File: src/rtl/pe_pkg.sv
// Shared definitions for the FP32 dot-product PE and its feeder.
package pe_pkg;
  localparam int FP32_W   = 32;
  localparam int PE_LANES = 5;
  localparam int PE_LAT   = 4;

  typedef enum logic [1:0] {IDLE, PH0, PH1} feed_state_t;
  typedef logic [FP32_W-1:0] fp32_t;

  function automatic logic fp32_sign(input fp32_t f);
    return f[31];
  endfunction

  function automatic logic [7:0] fp32_exp(input fp32_t f);
    return f[30:23];
  endfunction

  function automatic logic [22:0] fp32_man(input fp32_t f);
    return f[22:0];
  endfunction
endpackage

File: src/rtl/pe_result_fifo.sv
// Show-ahead synchronous FIFO for PE results; push and pop may coincide even when full.
module pe_result_fifo #(
  parameter int W     = 32,
  parameter int DEPTH = 4
) (
  input  logic                     clk,
  input  logic                     rst,
  input  logic                     push,
  input  logic [W-1:0]             push_data,
  input  logic                     pop,
  output logic [W-1:0]             pop_data,
  output logic                     empty,
  output logic                     full,
  output logic [$clog2(DEPTH):0]   count
);
  localparam int AW = $clog2(DEPTH);

  logic [W-1:0]  mem [DEPTH];
  logic [AW-1:0] wr_ptr, rd_ptr;
  logic          do_push, do_pop;

  assign empty    = (count == '0);
  assign full     = (count == (AW+1)'(DEPTH));
  assign do_pop   = pop && !empty;
  assign do_push  = push && (!full || do_pop);
  assign pop_data = mem[rd_ptr];

  always_ff @(posedge clk) begin
    if (do_push) mem[wr_ptr] <= push_data;
  end

  // Power-of-2 depth lets the pointers wrap naturally.
  always_ff @(posedge clk or posedge rst) begin
    if (rst) begin
      wr_ptr <= '0;
      rd_ptr <= '0;
      count  <= '0;
    end else begin
      if (do_push) wr_ptr <= wr_ptr + 1'b1;
      if (do_pop)  rd_ptr <= rd_ptr + 1'b1;
      count <= count + (AW+1)'(do_push) - (AW+1)'(do_pop);
    end
  end
endmodule

File: src/rtl/pe_fp32_feeder.sv
// Two-phase issue sequencer for pe_fp32 with a latency-matched tag pipe and
// credit-gated result FIFO, so the non-stallable PE never overruns it.
module pe_fp32_feeder import pe_pkg::*; #(
  parameter int LANES      = pe_pkg::PE_LANES,
  parameter int FIFO_DEPTH = 4,
  parameter int PE_LAT     = pe_pkg::PE_LAT
) (
  input  logic                          clk,
  input  logic                          rst,
  input  logic                          s_valid,
  output logic                          s_ready,
  input  logic [LANES-1:0][FP32_W-1:0]  s_a,
  input  logic [LANES-1:0][FP32_W-1:0]  s_b,
  output logic [LANES-1:0][FP32_W-1:0]  pe_a,
  output logic [LANES-1:0][FP32_W-1:0]  pe_b,
  output logic                          pe_clk_cntr,
  input  logic [FP32_W-1:0]             pe_out,
  output logic                          m_valid,
  input  logic                          m_ready,
  output logic [FP32_W-1:0]             m_data
);
  localparam int CW = $clog2(FIFO_DEPTH) + 1;

  feed_state_t   state, state_n;
  logic [CW-1:0] credits, credits_n;
  logic [CW-1:0] fifo_count;
  logic [PE_LAT:1] vld_pipe;
  logic          accept, pop, push, fifo_empty, fifo_full;

  assign accept  = s_valid && s_ready;
  assign pop     = m_valid && m_ready;
  assign push    = vld_pipe[PE_LAT];
  assign m_valid = !fifo_empty;

  always_comb begin
    state_n = state;
    unique case (state)
      IDLE:    if (accept) state_n = PH0;
      PH0:     state_n = PH1;
      PH1:     state_n = accept ? PH0 : IDLE;
      default: state_n = IDLE;
    endcase
    credits_n = credits;
    if (accept && !pop)      credits_n = credits - 1'b1;
    else if (pop && !accept) credits_n = credits + 1'b1;
  end

  // s_ready and pe_* are registered from next-state values so they track state exactly.
  always_ff @(posedge clk or posedge rst) begin
    if (rst) begin
      state       <= IDLE;
      credits     <= CW'(FIFO_DEPTH);
      s_ready     <= 1'b0;
      pe_a        <= '0;
      pe_b        <= '0;
      pe_clk_cntr <= 1'b0;
      vld_pipe    <= '0;
    end else begin
      state       <= state_n;
      credits     <= credits_n;
      s_ready     <= (state_n == IDLE || state_n == PH1) && (credits_n != '0);
      pe_clk_cntr <= (state_n == PH1);
      if (accept) begin
        pe_a <= s_a;
        pe_b <= s_b;
      end else if (state_n == IDLE) begin
        pe_a <= '0;
        pe_b <= '0;
      end
      vld_pipe <= {vld_pipe[PE_LAT-1:1], state == PH1};
    end
  end

  pe_result_fifo #(.W(FP32_W), .DEPTH(FIFO_DEPTH)) u_fifo (
    .clk       (clk),
    .rst       (rst),
    .push      (push),
    .push_data (pe_out),
    .pop       (pop),
    .pop_data  (m_data),
    .empty     (fifo_empty),
    .full      (fifo_full),
    .count     (fifo_count)
  );

  a_no_overflow: assert property (@(posedge clk) disable iff (rst) !(push && fifo_full));
  a_credit_sum:  assert property (@(posedge clk) disable iff (rst)
                                  (credits + fifo_count) <= CW'(FIFO_DEPTH));
endmodule

File: config.mk
export PLATFORM = ihp-sg13g2
export DESIGN_NAME = pe_fp32_feeder
export DESIGN_NICKNAME = d
export VERILOG_FILES = /design/src/rtl/pe_pkg.sv /design/src/rtl/pe_result_fifo.sv /design/src/rtl/pe_fp32_feeder.sv
export SDC_FILE = /design/constraint.sdc
export NUM_CORES = 1
export LEC_CHECK = 0
export ABC_AREA = 1
export BUFFER_PORTS_ARGS = -buffer_cell sg13g2_buf_2
export CORE_UTILIZATION = 55
export DETAILED_ROUTE_END_ITERATION = 6
export GPL_ROUTABILITY_DRIVEN = 0
export PLACE_DENSITY = 0.89
export SLEW_MARGIN = 20
export SYNTH_ARGS = -nofsm -noshare
export SYNTH_HDL_FRONTEND = slang
export SYNTH_SLANG_ARGS = --single-unit
export TNS_END_PERCENT = 50
File: constraint.sdc
create_clock -name clk -period 16.5 [get_ports clk]
set_clock_uncertainty 0.15 [all_clocks]
set_input_delay 1.65 -clock clk [delete_from_list [all_inputs] [get_ports clk]]
set_output_delay 1.65 -clock clk [all_outputs]
set_load 0.02 [all_outputs]
### Word level (Yosys, flattened, before mapping)

Memory sizes are Yosys's and may differ from the RTL's.
Cells that the tools add are included.
Widths: inputs -> output; s select.

* input bits: 356
* memories: 1
* output and inout bits: 355
* RAM bits: 128
* register bits: 338

Memories
* u_fifo.mem: depth 4, bits a word 32, read ports 1, clocked after Yosys merged registers in 0, wr ports 1, line pe_result_fifo.sv:18 `logic [W-1:0] mem [DEPTH];`

* eq/ne operators: 4
* multiplexer cells: 10
* reductions and logical operators: 18
* $add $sub $neg: 6

Operators with widths (number)
* $mux 160: 3
* $logic_and 1x1->1: 7
* $mux 3: 2
* $pmux 2 s3: 1
* $add 2x1->2 const B: 2
* $eq 2x2->1 const B: 2
* $logic_not 1->1: 4
* $logic_not 2->1: 2
* $add 3x1->3: 1
* $add 3x1->3 const B: 1
* $eq 3x3->1 const B: 1
* $logic_not 3->1: 1
* $mux 1: 3
* $reduce_bool 3->1: 1
* $sub 3x1->3: 1
* $sub 3x1->3 const B: 1
* $eq 2x1->1 const B: 1
* $logic_or 1x1->1: 2
* $mux 2: 1
* $reduce_bool 2->1: 1

### Longest topological paths before layout

* depth after elaboration: 8
* gate-level depth with buffers: 10
* mapped depth without buffers: 10

### Cells and area by module

From an unflattened synthesis, not the netlist that was laid out.

* cell total of the unflattened synthesis: 2076
* area total of the unflattened synthesis: 36528.1 µm²

Modules (own cells, without submodules)
* pe_fp32_feeder: instances 1, seq. area each 16166.3 µm², area an instance 24528.9 µm², cells each 1400
* pe_result_fifo: instances 1, seq. area each 6613.5 µm², area an instance 11999.2 µm², cells each 676

### Worst setup path before layout

Ideal clock, no wire load.

* path type: register -> output
* start point: reg u_fifo.rd_ptr[0]
* end point: out m_data[13]
* stages on the path, launching flop included: 7
* data required time: 14.700 ns
* buffers on the path: 3
* setup slack: 13.939 ns
* data arrival time: 0.761 ns
* cell sequence: dfrbpq_1 > buf_1 > inv_1 > buf_2 > buf_1 > nand2_1 > a22oi_1

* cells in the longest elaborated chain, start to end: 1

RTL lines
* start, declared: line pe_result_fifo.sv:19 `logic [AW-1:0] wr_ptr, rd_ptr;`
* start signal, assigned: line pe_result_fifo.sv:40 `if (do_pop) rd_ptr <= rd_ptr + 1'b1;`
* $mem_v2 4x32
* end, declared: line pe_fp32_feeder.sv:20 `output logic [FP32_W-1:0] m_data`

Every way passes these cells.

### Final worst setup path

* start point: in s_valid
* end point: reg pe_a[24] in the netlist's numbering

* cells in the longest elaborated chain, start to end: 5
* elaborated cells on any way between the ends: 7

RTL lines
* start, declared: line pe_fp32_feeder.sv:10 `input logic s_valid,`
* $logic_and 1x1->1 *: line pe_fp32_feeder.sv:30 `assign accept = s_valid && s_ready;`
* $mux 1 or $mux 2 (tied branches): line pe_fp32_feeder.sv:40, pe_fp32_feeder.sv:38
* $pmux 2 s3: line pe_fp32_feeder.sv:37 `unique case (state)`
* $logic_not 2->1: line pe_fp32_feeder.sv:66 `end else if (state_n == IDLE) begin`
* $reduce_bool 2->1 (no line)
* end signal, assigned: line pe_fp32_feeder.sv:54 `pe_a <= '0;`
* end signal, assigned: line pe_fp32_feeder.sv:64 `pe_a <= s_a;`
* end signal, assigned: line pe_fp32_feeder.sv:67 `pe_a <= '0;`
* end, declared: line pe_fp32_feeder.sv:14 `output logic [LANES-1:0][FP32_W-1:0] pe_a,`

Mark *: on every way between the ends. The rest lies on a longest branch, timed or not.
A chain may end at the register's enable or synchronous reset.

==> results.toml <==
[floorplanning]
die_boundary_width_um = 289
initial_core_util_pct = 56.1
die_area_um2 = 83500
nWellTaps = 0
die_y_um = 289
core_region_area_um2 = 63200
placementRows = 66
boundaryPins = 711

[clock_network]
clock-root-buffer = "buf_8"
clock_tree.buffer_depth = 3
tritoncts = "built"
htreeDepth = 4
ctsResizeCount = 0
worst_setup_hold_path_clk_slew_ps = 30
cts_setup_buffers = 0
insertion_delay_ps = 390
cts_made_buffers = 76
clock-sinks = 465
hold_buffers = 0

[global_routing]
grt_usage_pct = 17.1
gr-total-overflow = 0
grt_first_pass_wirelength_um = 161000
number_of_global_route_vias_before_repair = 19400
grt_start_max_net_pins = 17
antenna_found_initial = 1

[power]
peakVddDrop_mv = 1.66
static-leakage-power_nw = 1470
power-per-cell-area_nw_per_um2 = 87.1

[detailed_routing]
post-route-drc-count = 0
dr_total_vias = 19500
wl_metal2_um = 49000
wl_um = 113000
metal3_routed_length_um = 49700
routed_length_on_metal4_um = 12400
drtPass1Iterations = 5
ant_nets = 0
initialDrtViolationCount = 1826
ratio_of_routed_vias_to_standard_cells = 6.33
routed_wire_length_per_instance_um = 36.5

[placed_design]
portBuffers = 710
dp_hpwl_um = 86500
pre_cts_slack_ps = 12370

[timing]
final-setup-viol-count = 0
final_critical_path_setup_slack_ps = 12630
relative_slew_slack_pct = 83.9
grt_setup_unrepaired = "false"
fmax_mhz = 258
timing_worst_slew_pin_value_ps = 405
final.period_utilization_pct = 23.5
shortest_period_the_worst_path_allows_ps = 3870
finalHoldViolations = 0
slew_viol_final = 0
drv_fanout = 1
setup_tns_ps = 0

[worst_hold_path]
hold_path_start = "vld_pipe[3]$_DFF_PP0_"
worstHoldPathType = "reg -> reg"
hold_depth = 0

[critical_path]
critPathKind = "in -> reg"
worst-path-max-fanout = 8
ff2ff_setup_slack_ps = 13740
crit_path_start = "s_valid"
rr_worst_depth = 12
cp_data_arrival_time_ps = 3980
critical_path.reg2reg.startpoint = "s_ready$_DFF_PP0_"
required_ps = 16610
cp-end-kind = "flop"
setup.worst_path.start_class = "primary input"

[status]
failing_checks = "fanout limit"
status = "finished, violations left"

[layout]
fin_nets = 3439
layout-drive-gt1-share_pct = 26.4
final_common_cell = "buf_2"
area.growth.synth_to_final_pct = 31.8
leading_cell_types_in_the_layout_fill_and_taps_excluded = "710 x buf_2, 521 x nand2_1, 465 x dfrbpq_1"

[logic_synthesis]
yosysSeqAreaShare_pct = 64.2
synth_area_um2 = 35500
synth_cell_type_count = 22
synthesis.yosys.warnings = 1
synth_cells = 2065
postSynthRegisterBits = 465
synth_area_per_cell_um2 = 17.2

[flow_run]
max_cap_violations = 0
==> Yosys cell counts <==
| cell | count | share of area [%] |
|---|---|---|
| nand3_1 | 9 | 0.23 |
| xnor2_1 | 7 | 0.29 |
| nor2_1 | 3 | 0.061 |
| dfrbpq_1 | 465 | 64 |
| buf_2 | 36 | 0.92 |
| buf_8 | 28 | 1.9 |
| tiehi | 1 | 0.020 |
| xor2_1 | 2 | 0.082 |
| buf_4 | 3 | 0.12 |
| buf_1 | 54 | 1.1 |
| a22oi_1 | 32 | 0.98 |
| inv_1 | 363 | 5.6 |
| nor2b_1 | 3 | 0.077 |
| a21oi_1 | 64 | 1.6 |
| nand4_1 | 3 | 0.092 |
| nand2_1 | 521 | 11 |
| a21oi_2 | 1 | 0.041 |
| nand2_2 | 11 | 0.34 |
| nor2_2 | 5 | 0.15 |
| inv_2 | 3 | 0.061 |
| inv_4 | 2 | 0.061 |
| o21ai_1 | 449 | 11 |
==> per-stage QoR <==
step / instances / utilization, % / hold slack (ps) / cell area [µm²] / power, mW
after floorplan: 2192 / - / 33.6 / 36400 / 2.59
after global placement: 3005 / 68.1 / 38.6 / 43100 / 2.92
after detailed placement: 3005 / 68.1 / 37.4 / 43100 / 2.96
after CTS: 3088 / 74.0 / 50.9 / 46800 / 4.05
after global routing: 3089 / 74.0 / 54.5 / 46800 / 4.20
final: 3089 / 74.0 / 43.1 / 46800 / 4.08
==> final cells by class <==
| cell class | instances | area, µm² |
|---|---|---|
| sequential | 465 | 22800 |
| fill | 2310 | 16500 |
| multi-input combinational | 1110 | 9270 |
| timing repair buffer | 934 | 8070 |
| clock buffer | 82 | 3700 |
| inverter | 368 | 2020 |
| tie | 128 | 929 |
| clock inverter | 1 | 5.44 |
| antenna | 1 | 5.44 |
==> registers in the layout, indices dropped and copies added (netlist names) <==
signal	cells
pe_b	160
state	1
u_fifo.wr_ptr	2
u_fifo.count	3
pe_a	160
u_fifo.mem	128
credits	3
vld_pipe	4
pe_clk_cntr	1
s_ready	1
u_fifo.rd_ptr	2
==> per-layer routing <==
metal	up-vias	global-route usage (%)	share of wire [%]
Metal2	9305	38.6	43
Metal1	8744	-	-
Metal3	1389	26.5	44
Metal4	104	4.08	11
Metal5	-	0.870	1.6
==> path summary, 6_finish.rpt <==
kind	to
min in group asynchronous	pe_a[143]$_DFFE_PP0P_
max reg2reg	pe_a[24]$_DFFE_PP0P_
min reg2reg	vld_pipe[4]$_DFF_PP0_
min	vld_pipe[4]$_DFF_PP0_
max	pe_a[24]$_DFFE_PP0P_
max in group asynchronous	pe_b[41]$_DFFE_PP0P_
==> where the power goes <==
part	switching (mW)	internal, mW
logic	0.611	0.297
registers	0.138	1.96
clock network	0.350	0.717
==> critical path, stage by stage <==
cell and delay (ps):
buf_2 60, nand2_2 100, nand2_1 170, buf_1 200
buf_1 210, buf_1 220, buf_1 180, buf_1 190
buf_1 200, buf_1 200, buf_1 220, buf_1 240
o21ai_1 130
==> cell families after synthesis <==
family | count (synthesis) | synth area share (%)
AO/OA/AOI/OAI | 546 | 14.1
XOR/XNOR | 9 | 0.368
buffers and inverters | 489 | 9.70
flip-flops | 465 | 64.2
other | 1 | 0.0204
AND/OR/NAND/NOR | 555 | 11.6
(Power assumes the default switching activity.)
